<file path="src/rtl/seg7_pkg.sv">
// seg7_pkg: shared definitions for the seven-segment scan driver.
//   - SEG_0..SEG_F, SEG_BLANK : active-low segment patterns, bit order g..a
//   - SEG_ACTIVE, AN_ACTIVE   : asserted level of segment and anode pins
//   - hex_to_seg()            : nibble to active-low segment pattern
package seg7_pkg;

    localparam logic [6:0] SEG_0     = 7'b1000000;
    localparam logic [6:0] SEG_1     = 7'b1111001;
    localparam logic [6:0] SEG_2     = 7'b0100100;
    localparam logic [6:0] SEG_3     = 7'b0110000;
    localparam logic [6:0] SEG_4     = 7'b0011001;
    localparam logic [6:0] SEG_5     = 7'b0010010;
    localparam logic [6:0] SEG_6     = 7'b0000010;
    localparam logic [6:0] SEG_7     = 7'b1111000;
    localparam logic [6:0] SEG_8     = 7'b0000000;
    localparam logic [6:0] SEG_9     = 7'b0010000;
    localparam logic [6:0] SEG_A     = 7'b0001000;
    localparam logic [6:0] SEG_B     = 7'b0000011;
    localparam logic [6:0] SEG_C     = 7'b1000110;
    localparam logic [6:0] SEG_D     = 7'b0100001;
    localparam logic [6:0] SEG_E     = 7'b0000110;
    localparam logic [6:0] SEG_F     = 7'b0001110;
    localparam logic [6:0] SEG_BLANK = 7'b1111111;

    localparam logic SEG_ACTIVE = 1'b0;
    localparam logic AN_ACTIVE  = 1'b0;

    function automatic logic [6:0] hex_to_seg(input logic [3:0] nib);
        logic [6:0] s;
        case (nib)
            4'h0: s = SEG_0;
            4'h1: s = SEG_1;
            4'h2: s = SEG_2;
            4'h3: s = SEG_3;
            4'h4: s = SEG_4;
            4'h5: s = SEG_5;
            4'h6: s = SEG_6;
            4'h7: s = SEG_7;
            4'h8: s = SEG_8;
            4'h9: s = SEG_9;
            4'hA: s = SEG_A;
            4'hB: s = SEG_B;
            4'hC: s = SEG_C;
            4'hD: s = SEG_D;
            4'hE: s = SEG_E;
            default: s = SEG_F;
        endcase
        return s;
    endfunction

endpackage

</file>
<file path="src/rtl/seg7_hex_decode.sv">
// seg7_hex_decode: combinational hex nibble to active-low segment decoder.
//   nib_i [3:0] : hex value
//   seg_o [6:0] : segments g..a, active low
module seg7_hex_decode
    import seg7_pkg::*;
(
    input  logic [3:0] nib_i,
    output logic [6:0] seg_o
);

    assign seg_o = hex_to_seg(nib_i);

endmodule

</file>
<file path="src/rtl/seg7_scan_driver.sv">
// seg7_scan_driver: time-multiplexed driver for NUM_DIGITS common-anode
// seven-segment digits with tear-free (frame boundary) data update,
// leading-zero suppression and a global enable.
//   CLK, RST_N : clock, synchronous active-low reset
//   LOAD       : strobe capturing DATA_IN / DP_IN
//   DATA_IN    : packed nibbles, nibble k drives digit k (0 = rightmost)
//   DP_IN      : decimal point request per digit, 1 = lit
//   LZ_EN      : suppress leading zeros
//   ENABLE     : 0 blanks the display; scanning keeps running
//   SEG, DP    : segments g..a and decimal point, active low, registered
//   AN         : anode selects, active low one-hot, registered
//   LOAD_ACK   : one-cycle pulse when loaded data becomes visible
module seg7_scan_driver
    import seg7_pkg::*;
#(
    parameter int NUM_DIGITS  = 4,
    parameter int REFRESH_DIV = 50000
) (
    input  logic                      CLK,
    input  logic                      RST_N,
    input  logic                      LOAD,
    input  logic [4*NUM_DIGITS-1:0]   DATA_IN,
    input  logic [NUM_DIGITS-1:0]     DP_IN,
    input  logic                      LZ_EN,
    input  logic                      ENABLE,
    output logic [6:0]                SEG,
    output logic                      DP,
    output logic [NUM_DIGITS-1:0]     AN,
    output logic                      LOAD_ACK
);

    localparam int CNT_W = $clog2(REFRESH_DIV);
    localparam int IDX_W = (NUM_DIGITS > 1) ? $clog2(NUM_DIGITS) : 1;
    localparam int DW    = 4 * NUM_DIGITS;

    logic [CNT_W-1:0]      presc_q, presc_d;
    logic [IDX_W-1:0]      idx_q, idx_d;
    logic [DW-1:0]         active_q, active_d, shadow_q, shadow_d;
    logic [NUM_DIGITS-1:0] act_dp_q, act_dp_d, shd_dp_q, shd_dp_d;
    logic                  pending_q, pending_d;
    logic [6:0]            seg_q, seg_d;
    logic                  dp_q, dp_d;
    logic [NUM_DIGITS-1:0] an_q, an_d;
    logic                  ack_q, ack_d;

    logic                  tick, last_idx, frame_end;
    logic [3:0]            cur_nib;
    logic                  cur_dp, cur_blank, hi_zero;
    logic [NUM_DIGITS-1:0] an_sel;
    logic [6:0]            dec_seg;

    // Prescaler and scan index
    always_comb begin
        tick      = (presc_q == CNT_W'(REFRESH_DIV - 1));
        last_idx  = (idx_q == IDX_W'(NUM_DIGITS - 1));
        frame_end = tick && last_idx;
        presc_d   = tick ? '0 : presc_q + CNT_W'(1);
        idx_d     = idx_q;
        if (tick) begin
            idx_d = last_idx ? '0 : idx_q + IDX_W'(1);
        end
    end

    // Load handshake. Shadow always follows LOAD; active only changes on a
    // frame boundary so a frame never mixes old and new digits. A LOAD on
    // the boundary itself bypasses shadow so it is not held for a full frame.
    always_comb begin
        shadow_d  = shadow_q;
        shd_dp_d  = shd_dp_q;
        active_d  = active_q;
        act_dp_d  = act_dp_q;
        pending_d = pending_q;
        ack_d     = 1'b0;
        if (LOAD) begin
            shadow_d  = DATA_IN;
            shd_dp_d  = DP_IN;
            pending_d = 1'b1;
        end
        if (frame_end) begin
            if (LOAD) begin
                active_d = DATA_IN;
                act_dp_d = DP_IN;
            end else if (pending_q) begin
                active_d = shadow_q;
                act_dp_d = shd_dp_q;
            end
            ack_d     = LOAD || pending_q;
            pending_d = 1'b0;
        end
    end

    // Digit mux plus leading-zero detection. Walking from the top digit
    // down, hi_zero stays set while every nibble from the top through k is 0.
    always_comb begin
        cur_nib   = 4'h0;
        cur_dp    = 1'b0;
        cur_blank = 1'b0;
        hi_zero   = 1'b1;
        an_sel    = {NUM_DIGITS{~AN_ACTIVE}};
        for (int k = NUM_DIGITS - 1; k >= 0; k--) begin
            hi_zero = hi_zero && (active_q[4*k +: 4] == 4'h0);
            if (idx_q == IDX_W'(k)) begin
                cur_nib   = active_q[4*k +: 4];
                cur_dp    = act_dp_q[k];
                cur_blank = LZ_EN && hi_zero && (k != 0);
                an_sel[k] = AN_ACTIVE;
            end
        end
    end

    seg7_hex_decode u_dec (
        .nib_i (cur_nib),
        .seg_o (dec_seg)
    );

    always_comb begin
        seg_d = SEG_BLANK;
        dp_d  = ~SEG_ACTIVE;
        an_d  = {NUM_DIGITS{~AN_ACTIVE}};
        if (ENABLE) begin
            seg_d = cur_blank ? SEG_BLANK : dec_seg;
            dp_d  = cur_dp ? SEG_ACTIVE : ~SEG_ACTIVE;
            an_d  = an_sel;
        end
    end

    always_ff @(posedge CLK) begin
        if (!RST_N) begin
            presc_q   <= '0;
            idx_q     <= '0;
            active_q  <= '0;
            shadow_q  <= '0;
            act_dp_q  <= '0;
            shd_dp_q  <= '0;
            pending_q <= 1'b0;
            seg_q     <= SEG_BLANK;
            dp_q      <= ~SEG_ACTIVE;
            an_q      <= {NUM_DIGITS{~AN_ACTIVE}};
            ack_q     <= 1'b0;
        end else begin
            presc_q   <= presc_d;
            idx_q     <= idx_d;
            active_q  <= active_d;
            shadow_q  <= shadow_d;
            act_dp_q  <= act_dp_d;
            shd_dp_q  <= shd_dp_d;
            pending_q <= pending_d;
            seg_q     <= seg_d;
            dp_q      <= dp_d;
            an_q      <= an_d;
            ack_q     <= ack_d;
        end
    end

    assign SEG      = seg_q;
    assign DP       = dp_q;
    assign AN       = an_q;
    assign LOAD_ACK = ack_q;

endmodule

</file>
<file path="config.mk">
export PLATFORM = asap7
export DESIGN_NAME = seg7_scan_driver
export DESIGN_NICKNAME = d
export VERILOG_FILES = /design/src/rtl/seg7_pkg.sv /design/src/rtl/seg7_hex_decode.sv /design/src/rtl/seg7_scan_driver.sv
export SDC_FILE = /design/constraint.sdc
export NUM_CORES = 1
export LEC_CHECK = 0
export BUFFER_PORTS_ARGS = -buffer_cell BUFx2_ASAP7_75t_R
export CAP_MARGIN = 20
export CORE_MARGIN = 1
export CORE_UTILIZATION = 30
export CORNER = TC
export DETAILED_ROUTE_END_ITERATION = 10
export GPL_ROUTABILITY_DRIVEN = 0
export GPL_TIMING_DRIVEN = 0
export HOLD_SLACK_MARGIN = 6.0
export PLACE_DENSITY = 0.52
export REMOVE_ABC_BUFFERS = 1
export SYNTH_ARGS = -nofsm -noshare
export SYNTH_HDL_FRONTEND = slang
export SYNTH_HIERARCHICAL = 1
export SYNTH_MINIMUM_KEEP_SIZE = 0
export SYNTH_SLANG_ARGS = --single-unit
</file>
<file path="constraint.sdc">
# times in ps, capacitances in fF
create_clock -name CLK -period 370 [get_ports CLK]
set_clock_uncertainty 15 [all_clocks]
set_input_delay 55.5 -clock CLK [delete_from_list [all_inputs] [get_ports CLK]]
set_output_delay 55.5 -clock CLK [all_outputs]
set_load 0.5 [all_outputs]
</file>
# --- Word-level counts from Yosys, hierarchy flattened ---
# Memory sizes are Yosys's and may differ from the RTL's. A register that Yosys moved wholly into a read port is not among the register bits.
# Cells that the tools add are included.
word_totals:
  reg_bits: 65
  rom_bits: 112
  in_bits: 25
  wordCells: 59
  n_memories: 1
mem_list:
  columns: ["name", "words", "word_bits", "rd", "rd_clocked_by_memory_dff", "wr", "line", "text"]
  rows:
  - ["(name not given)", 16, 7, 1, 1, 0, "seg7_pkg.sv:30", "case (nib)"]
op_classes:
  add_sub_neg: 2
  eq_ne: 4
  muxes: 22
  n_bitwise: 2
  reduce_logical: 18
op_table:
  columns: ["operator", "n"]
  rows:
  - ["$mux W16", 2]
  - ["$mux W4", 6]
  - ["$add A16 B1 Y16 const B", 1]
  - ["$eq A16 B16 Y1 const B", 1]
  - ["$mux W1", 13]
  - ["$logic_not A4 Y1", 3]
  - ["$logic_and A1 B1 Y1", 6]
  - ["$reduce_and A2 Y1", 3]
  - ["$eq A2 B2 Y1 const B", 2]
  - ["$reduce_or A2 Y1", 2]
  - ["$reduce_or A3 Y1", 1]
  - ["$add A2 B1 Y2 const B", 1]
  - ["$eq A2 B1 Y1 const B", 1]
  - ["$logic_not A2 Y1", 1]
  - ["$mux W2", 1]
  - ["$not A1 Y1", 2]
  - ["$reduce_bool A2 Y1", 1]
  - ["$logic_or A1 B1 Y1", 1]

# --- Logic depth before layout (Yosys ltp) ---
# Gate-level depths: netlist of the first run.
depth:
  depth_word: 7
  depth_mapped: 11
  ltp_nobuf: 8

# --- Cells and area by module ---
# Netlist of the first run, hierarchy kept.
by_module_without_submodules:
  columns: ["mod", "instances", "cells_per_inst", "area_each_um2", "seq_area_each_um2"]
  rows:
  - ["seg7_scan_driver", 1, 362, 47.006, 20.995]
  - ["seg7_hex_decode", 1, 32, 3.149, 0.000]

# --- Least setup slack after synthesis of the first run ---
# Ideal clock, no wire load.
synth_timing:
  path_kind: "register to register"
  from: "reg idx_q[0]"
  to: "reg seg_q[0], in the netlist SEG[0]"
  arrival_time_ps: 297.9
  required_ps: 339.3
  slack_ps: 41.4
  stages_incl_launch_ff: 11
  synth_period_minus_slack_ps: 328.6
  cell_sequence: "DFFHQNx1 -> BUFx2 -> BUFx2 -> NAND2x1 -> OA211x2 -> AO21x1 -> INVx4 -> AND2x4 -> AO32x1 -> AO21x2 -> OR2x2"
synth_rtl:
  columns: ["element", "line", "text"]
  rows:
  - ["start: declaration", "seg7_scan_driver.sv:37", "logic [IDX_W-1:0] idx_q, idx_d;"]
  - ["start signal: assignment", "seg7_scan_driver.sv:142", "idx_q <= idx_d;"]
  - ["$eq A2 B2 Y1", "seg7_scan_driver.sv:102", "if (idx_q == IDX_W'(k)) begin"]
  - ["$mux W4 (3 in series)", "seg7_scan_driver.sv:102", null]
  - ["$mux W4 *", "seg7_scan_driver.sv:102", null]
  - ["named net cur_nib[2]", "seg7_scan_driver.sv:47", "logic [3:0] cur_nib;"]
  - ["end: declaration", "seg7_scan_driver.sv:41", "logic [6:0] seg_q, seg_d;"]
# The timed path passes the listed nets; every way through them passes the cells marked *.
# A chain may end at the register's enable or synchronous reset.

# --- Final worst setup path of the first run ---
layout_timing:
  from: "reg idx_q[1]"
  to: "reg seg_q[6], in the netlist SEG[6]"
# The elaborated chain is that of the path after synthesis.

==> flow_metrics.tcl, run 1 <==
set metrics [dict create \
    critPathMostFrequentCell "AO21x1" \
    status "finished, final reports clean" \
    grt_pass1_wl_um 1369 \
    final_core_util 0.3426 \
    fin_crit_ps 349.5 \
    dp_hpwl_um 572.4 \
    synthSimpleGateAreaFrac 0.3244 \
    syn2layout_area_growth_pct 11.40 \
    first_pass_iters 3 \
    crit_fanout 12 \
    fp-row-count 47 \
    clock_latency_ps 63 \
    swShare 0.2100 \
    fin_setup_tns_ps 0 \
    cts_root_buf "BUFx4" \
    netlist_area_um2 50.16 \
    portBuffers 37 \
    final_nets 440 \
    crit_type "register to register" \
    vias 3133 \
    cpPeakStageDelay_ps 83 \
    rsz0062_at_grt "no" \
    hold_violations 0 \
    numPlacedInstances 497 \
    wl_um 841 \
    p_sw_w 0.00009342 \
    cts_buffers 9 \
    peakVddDrop_uv 1527 \
    global_route.usage.m3 0.08324 \
    combPwrFrac 0.060 \
    crit_path_end_kind "register" \
    antennaDiodeCount 0 \
    cp_num_buf_inv 2 \
    period_share 0.9446 \
    relSlewSlack 0.4340 \
    ant_nets 0 \
    htreeDepth 3 \
    layout_common_cells "DFFHQNx1, NOR2x1, AND2x2, BUFx2, AO21x1" \
    grt-ovfl-total 0 \
    clockPowerShare 0.405 \
    dieHeight_um 14.93 \
    setup_viol 0 \
    total_power_w 0.0004449 \
    powerDensity_nw_per_um2 7963 \
    drv_slew 0 \
    seq_power_share 0.535 \
    cap_violations 0 \
    clock.fmax_ghz 2.861 \
    clk_pin_slew_ps 22 \
    arrival_ps 389 \
    use_m4 0.01913 \
    yosys.area_share.adder 0.002616 \
    fp.dieArea_um2 222.9 \
    worst_slew_pin_slew_ps 181.1 \
    yosys.area_share.xor_xnor 0.01279 \
    start_util 0.3075 \
    final_common_cell "DFFHQNx1" \
    finalWorstSetupSlack_ps 20.50 \
    grt-busiest-layer "M2" \
    p_leak_nw 52.20 \
    start_kind "register" \
    ys_seq_elements 72 \
    synth_warnings 33 \
    pre_cts_ws_ps -22.22 \
    viasPerCell 6.107 \
    ios 38 \
    die_w_um 14.93 \
    nFillCells 785 \
    p_int_w 0.0003514 \
    syn_inst 394 \
    critical-path-top-delay-family "compound AO/OA/AOI/OAI gates" \
    yosysUniqueCellTypes 32 \
    avgSynthCellArea_um2 0.1273 \
    fin_cells 513 \
    grt_usage 0.04803 \
    synth_comb_area_leader "simple AND/OR/NAND/NOR gates" \
    core_area_um2 163.1 \
    drive_gt1_frac 0.3628 \
    hold_path.class "primary input to register" \
    cts_num_sinks 72 \
    use_m2 0.1110 \
    grt_max_degree 43 \
    clk_path_buf_depth 2 \
    cts_tree "built" \
    grt_pass1_vias 2995 \
    synth-seq-area-share 0.4186 \
    drc 0 \
    wl_per_cell_um 1.639 \
    cp_cell_sequence "INVx2, OA211x2, AO21x1, INVx1, AND3x1, AO21x1, AO21x1, OR2x2" \
    worstPathRequired_ps 409 \
    cpMaxStageDelayCell "DFFHQNx2" \
    synth_compound_area_frac 0.1672 \
    drt_iter0_drc 66 \
]
==> cell families after synthesis <==
logic type               after synthesis
AO/OA/AOI/OAI                         80
XOR/XNOR                               4
adder cells (fa/ha/maj)                1
buffers and inverters                 61
flip-flops                            72
AND/OR/NAND/NOR                      176
==> timing repair <==
| item | in CTS | in global routing |
|---|---|---|
| setup endpoints to repair | 28 | 16 |
| gates resized for setup | 3 | 2 |
| pin swaps | 0 | 0 |
| hold buffers | 0 | 0 |
| setup buffers | 0 | 1 |
==> path summary, 6_finish.rpt <==
path | from | cells past startpoint | to | slack (ps)
worst max-delay path | idx_q[1]$_SDFFE_PN0P_ | 8 | SEG[6]$_SDFF_PP1_ | 21
worst min-delay path | ENABLE | 3 | AN[0]$_SDFF_PN1_ | 17
worst min register to register | presc_q[15]$_SDFF_PP0_ | 2 | presc_q[15]$_SDFF_PP0_ | 54
worst max register to register | idx_q[1]$_SDFFE_PN0P_ | 8 | SEG[6]$_SDFF_PP1_ | 21
==> flip-flops by register name, indices dropped and copies added (netlist names), 2 cells and up <==
register / count
idx_q: 2
active_q: 16
presc_q: 16
shadow_q: 16
SEG: 7
shd_dp_q: 4
act_dp_q: 4
AN: 4
==> layer usage <==
layer	vias to the layer above	wire length, µm
M1	1368	-
M2	1664	402
M3	73	369
M4	28	35
M5	0	34
M6	0	0
M7	-	0
==> synth_stat cells <==
cell	n	area share
BUFx3	8	0.014
INVx4	1	0.0017
NAND3x1	1	0.0032
AND2x4	1	0.0029
INVx2	1	0.0012
OR4x1	11	0.022
XOR2x2	3	0.0096
AO22x1	1	0.0026
BUFx6f	1	0.0029
AND4x1	23	0.047
AND5x1	1	0.0023
OA211x2	8	0.019
NOR3x1	3	0.0096
OR2x2	12	0.021
OAI21x1	6	0.014
AND3x1	18	0.031
AO21x1	35	0.061
AO21x2	1	0.0020
XNOR2x2	1	0.0032
OR3x1	13	0.023
INVx1	31	0.027
NAND2x1	16	0.028
DFFHQNx1	72	0.42
AO31x2	3	0.014
OA21x2	23	0.047
AO32x1	1	0.0023
AO221x1	1	0.0029
BUFx2	19	0.028
NOR2x1	39	0.068
AO22x2	1	0.0029
MAJx2	1	0.0026
AND2x2	38	0.066
==> worst min-delay path, cell delays in order <==
cell    delay [ps]
BUFx2           16
AND4x1          30
INVx1            8
==> per-stage QoR <==
stage                     cell area, µm²  hold slack, ps
after floorplan                    47.92           42.35
after global placement             53.36           53.68
after detailed placement           53.36           54.20
after CTS                          55.54           14.05
after global routing               55.87           12.60
final                              55.87           17.19
==> power by group through the flow <==
| stage | logic [W] | registers, W | clock network, W |
|---|---|---|---|
| 3_3_place_gp | 0.0000271 | 0.000247 | 0 |
| 5_1_grt | 0.0000286 | 0.000238 | 0.000191 |
| 4_1_cts | 0.0000273 | 0.000238 | 0.000184 |
| 6_report | 0.0000268 | 0.000238 | 0.000180 |
| 3_5_place_dp | 0.0000273 | 0.000247 | 0 |
| 2_1_floorplan | 0.0000160 | 0.000247 | 0 |
==> cell type report <==
cell class | instances | area [µm²] | area share
Sequential cell | 72 | 21.02 | 0.3763
Multi-Input combinational cell | 261 | 25.73 | 0.4606
Timing Repair Buffer | 38 | 2.843 | 0.05089
Inverter | 33 | 1.516 | 0.02714
Clock buffer | 15 | 2.012 | 0.03601
Tap cell | 94 | 2.741 | 0.04906
(Power assumes the default switching activity.)
==> inputs of run 2 (changes only) <==
==> constraint.sdc (replaced) <==
# times in ps, capacitances in fF
create_clock -name CLK -period 370 [get_ports CLK]
set_clock_uncertainty 15 [all_clocks]
set_input_delay 37 -clock CLK [delete_from_list [all_inputs] [get_ports CLK]]
set_output_delay 37 -clock CLK [all_outputs]
set_load 0.5 [all_outputs]
==> flow_metrics.tcl, run 2 (synthesized netlist as in run 1, its figures left out) <==
set metrics [dict create \
    status "finished, final reports clean" \
    holdPathStages 4 \
    wl_m4_um 39 \
    final_core_util 0.3520 \
    die_w_um 14.93 \
    grt_max_degree 43 \
    cts_num_sinks 72 \
    hold_violations 0 \
    wl_per_cell_um 1.582 \
    antennaDiodeCount 0 \
    rsz0062_at_grt "no" \
    ff_latch_area_um2 21.02 \
    fp.dieArea_um2 222.9 \
    clock.fmax_ghz 2.856 \
    nFillCells 797 \
    portBuffers 37 \
    core_area_um2 163.1 \
    vias 3227 \
    multi_input_area_um2 25.73 \
    htreeDepth 3 \
    final_nets 461 \
    wl_m2_um 399 \
    worst_slew_pin_slew_ps 183.3 \
    start_kind "register" \
    cpPeakStageDelay_ps 82 \
    arrival_ps 390 \
    grt_usage 0.04844 \
    period_share 0.9464 \
    cap_violations 0 \
    relSlewSlack 0.4273 \
    worstReg2RegStart "idx_q[1]$_SDFFE_PN0P_" \
    critPathMostFrequentCell "AO21x1" \
    cts_tree "built" \
    total_power_w 0.0004485 \
    ios 38 \
    rrSetupSlack_ps 20 \
    drc 0 \
    grt_pass1_wl_um 1384 \
    grt-ovfl-total 0 \
    setup_viol 0 \
    critPathLaunch "idx_q[1]$_SDFFE_PN0P_" \
    clk_pin_slew_ps 22 \
    crit_end "SEG[6]$_SDFF_PP1_" \
    viasPerCell 6.043 \
    final_common_cell "DFFHQNx1" \
    fin_crit_ps 350.2 \
    grt_pass1_vias 3087 \
    crit_path_end_kind "register" \
    drive_gt1_frac 0.3932 \
    drv_slew 0 \
    dieHeight_um 14.93 \
    hold_path.class "primary input to register" \
    reg2reg_to "SEG[6]$_SDFF_PP1_" \
    syn2layout_area_growth_pct 14.45 \
    clock_latency_ps 63 \
    fp-row-count 47 \
    cts_root_buf "BUFx4" \
    p_leak_nw 53.63 \
    dr_wl_m3_um 373 \
    clk_path_buf_depth 2 \
    first_pass_iters 3 \
    start_util 0.3075 \
    ant_nets 0 \
    cts_buffers 9 \
    r2r_cells 8 \
    top_regs "active_q x16, presc_q x16, shadow_q x16" \
    crit_type "register to register" \
    cp_cell_sequence "INVx2, OA211x2, AO21x1, INVx1, AND3x1, AO21x1, AO21x1, OR2x2" \
    wl_um 845 \
    crit_fanout 12 \
    layout_common_cells "DFFHQNx1, BUFx2, NOR2x1" \
    drt_iter0_drc 67 \
    powerDensity_nw_per_um2 7814 \
    worstPathRequired_ps 409 \
    cpMaxStageDelayCell "DFFHQNx2" \
    hold_ws_ps 14.40 \
    peakVddDrop_uv 1521 \
    dp_hpwl_um 572.4 \
]
==> run 2: layout make-up <==
type / count / area share
repair buffers: 59 / 0.07620
multi-input cells: 261 / 0.4483
clock buffers: 15 / 0.03505
well taps: 94 / 0.04775
flip-flops and latches: 72 / 0.3663
inverters: 33 / 0.02642
==> run 2: worst min path at each step <==
stage / from / endpoint / slack, ps
2_1_floorplan: RST_N / idx_q[0]$_SDFFE_PN0P_ / 24
3_3_place_gp: presc_q[15]$_SDFF_PP0_ / presc_q[15]$_SDFF_PP0_ / 54
3_5_place_dp: presc_q[15]$_SDFF_PP0_ / presc_q[15]$_SDFF_PP0_ / 54
4_1_cts: ENABLE / AN[0]$_SDFF_PN1_ / 11
5_1_grt: ENABLE / AN[0]$_SDFF_PN1_ / 11
6_report: ENABLE / AN[0]$_SDFF_PN1_ / 14
==> run 2: report_power, final <==
part | leakage [nW] | switching (W) | internal, W
Sequential | 16.0 | 0.00000330 | 0.000235
Clock | 2.68 | 0.0000777 | 0.000102
Combinational | 34.9 | 0.0000133 | 0.0000172
==> run 2: metal layers <==
layer	part of all wire	vias up	track usage
M6	0	0	0
M5	0.038	0	0.02356
M2	0.47	1699	0.1113
M3	0.44	91	0.08486
M1	-	1410	-
M4	0.046	27	0.01931
M7	0	-	0
==> run 2: per-stage QoR <==
stage	setup TNS, ps	worst slack (ps)	instances	area (µm²)
2_1_floorplan	0	8.856	366	47.92
3_3_place_gp	-464.1	-21.11	497	53.36
3_5_place_dp	-496.8	-22.22	497	53.36
4_1_cts	0	3.781	533	57.07
5_1_grt	0	1.978	534	57.40
6_report	0	19.82	534	57.40
==> run 2: worst max-delay path: cells and delay by family (launching register included) <==
kind            cells  cell delay, ps
flops               1              82
buf+inv             2              56
compound gates      4             130
simple gates        2              54
==> run 2: what timing repair did <==
action                                 4_1_cts  5_1_grt
endpoints found under the hold margin       21        0
setup endpoints to repair                   28       16
resized for setup                            3        2
setup buffers                                0        1
gates cloned                                 0        0
hold buffers                                21        0
==> inputs of run 3 (changes only) <==
Settings changed: SYNTH_HIERARCHICAL 1 to unset, SYNTH_MINIMUM_KEEP_SIZE 0 to unset.
==> flow_metrics.tcl, run 3 <==
set metrics [dict create \
    wl_um 778 \
    start_util 0.3098 \
    cts_num_sinks 72 \
    ios 38 \
    top_regs "active_q x16, presc_q x16, shadow_q x16" \
    drt_iter0_drc 68 \
    syn_inst 354 \
    fin_cells 508 \
    cts_root_buf "BUFx4" \
    holdPathStages 3 \
    ys.flop_type "DFFHQNx1" \
    grt_pass1_vias 2906 \
    p_leak_nw 52.88 \
    synth_most_common_cell "DFFHQNx1" \
    synth_compound_area_frac 0.2126 \
    rsz0062_at_grt "no" \
    synthTopCellsByArea "DFFHQNx1, NAND2x1, OA211x2, AND2x2, OA21x2" \
    r2r_cells 7 \
    crit_path_end_kind "register" \
    crit_type "register to register" \
    cap_violations 0 \
    vias 3062 \
    powerDensity_nw_per_um2 8010 \
    dp_hpwl_um 559.5 \
    synth_warnings 1 \
    fin_crit_ps 356.8 \
    synth_comb_area_leader "simple AND/OR/NAND/NOR gates" \
    fin_setup_tns_ps 0 \
    yosysUniqueCellTypes 28 \
    relSlewSlack 0.4677 \
    first_pass_iters 3 \
    clk_pin_slew_ps 22 \
    synth_commonest_cells "DFFHQNx1, NAND2x1, AND2x2" \
    crit_fanout 18 \
    synth_top_area_share 0.4300 \
    portBuffers 37 \
    core_area_um2 157.6 \
    htreeDepth 3 \
    post_dp_cell_area_um2 52.72 \
    ant_nets 0 \
    period_share 0.9644 \
    synthSimpleGateAreaFrac 0.2741 \
    layout_common_cells "DFFHQNx1, NAND2x1, BUFx2" \
    stdcell_area_um2 56.95 \
    drc 0 \
    arrival_ps 391 \
    hold_violations 0 \
    peakVddDrop_uv 2692 \
    drive_gt1_frac 0.4712 \
    fp.dieArea_um2 217.8 \
    cts_buffers 9 \
    synth_top_cell_by_area "DFFHQNx1" \
    avgSynthCellArea_um2 0.1379 \
    syn2layout_area_growth_pct 16.63 \
    cts_tree "built" \
    die_w_um 14.76 \
    worstPathRequired_ps 404 \
    final_common_cell "DFFHQNx1" \
    viasPerCell 6.028 \
    numPlacedInstances 465 \
    final_nets 437 \
    grt_usage 0.04744 \
    drv_slew 0 \
    netlist_area_um2 48.83 \
    clock.fmax_ghz 2.803 \
    ys_seq_elements 72 \
    setup_viol 0 \
    grt-ovfl-total 0 \
    yosys.area_share.xor_xnor 0.01642 \
    status "finished, final reports clean" \
    synth-seq-area-share 0.4300 \
    wl_per_cell_um 1.531 \
    start_kind "register" \
    clk_path_buf_depth 2 \
    yosys.area_share.adder 0.002687 \
    async_reset_ff_frac 0 \
    antennaDiodeCount 0 \
    grt_pass1_wl_um 1300 \
    hold_path.class "primary input to register" \
    dieHeight_um 14.76 \
    fp-row-count 46 \
    clock_latency_ps 62 \
    grt_max_degree 53 \
    worst_slew_pin_slew_ps 170.3 \
]
run 3: report_power, final:
part / internal [W] / switching, W
Combinational: 0.0000229 / 0.0000159
Clock: 0.000101 / 0.0000780
Sequential: 0.000235 / 0.00000281
run 3: cells by family (layout without fill, tap and decap cells):
| logic type | Yosys count | after routing |
|---|---|---|
| AND/OR/NAND/NOR | 150 | 150 |
| AO/OA/AOI/OAI | 83 | 83 |
| flip-flops | 72 | 72 |
| buffers and inverters | 43 | 105 |
| XOR/XNOR | 5 | 5 |
| adder cells (fa/ha/maj) | 1 | 1 |
run 3: metal layers:
metal	vias to the layer above	track usage	wire length [µm]
M3	74	0.08055	332
M7	-	0	0
M6	0	0	0
M4	27	0.01686	39
M2	1624	0.1128	376
M1	1337	-	-
M5	0	0.02413	30
run 3: final timing paths:
| check | from | endpoint | slack [ps] |
|---|---|---|---|
| max | presc_q[2]$_SDFF_PP0_ | active_q[14]$_SDFFE_PN0P_ | 13 |
| min | LOAD | pending_q$_SDFFE_PP0P_ | 12 |
| min reg2reg | presc_q[9]$_SDFF_PP0_ | presc_q[9]$_SDFF_PP0_ | 50 |
| max reg2reg | presc_q[2]$_SDFF_PP0_ | active_q[14]$_SDFFE_PN0P_ | 13 |
run 3: critical path, cell delays in order, from the launching register on:
cell	delay [ps]
DFFHQNx1	63
OR4x2	55
OR4x1	45
OR5x2	61
BUFx6f	28
BUFx10	31
NAND2x1	12
OA211x2	28
run 3: metrics by stage:
stage                     total power [W]  hold slack (ps)  utilization  worst slack (ps)
after global placement          0.0002811            49.85       0.3302            -158.3
after global routing            0.0004709            7.035       0.3613             3.468
after floorplan                 0.0002706            23.85            -            -83.43
after detailed placement        0.0002819            49.49       0.3345            -57.89
after CTS                       0.0004604            8.551       0.3596             3.029
final                           0.0004562            11.95       0.3613             13.18
run 3: repair_timing:
action	4_1_cts	5_1_grt
gates cloned	0	0
resized for setup	4	1
hold buffers	22	0
hold endpoints to repair	24	0
setup buffers	3	3
endpoints found under the setup margin	22	14
pin swaps	1	1
run 3: area by class of cell:
class | instances | area, µm²
multi-input cells | 239 | 24.73
repair buffers | 68 | 5.497
clock buffers | 15 | 2.027
inverters | 22 | 1.006
fillers | 783 | 100.7
well taps | 92 | 2.683
flip-flops and latches | 72 | 21.01
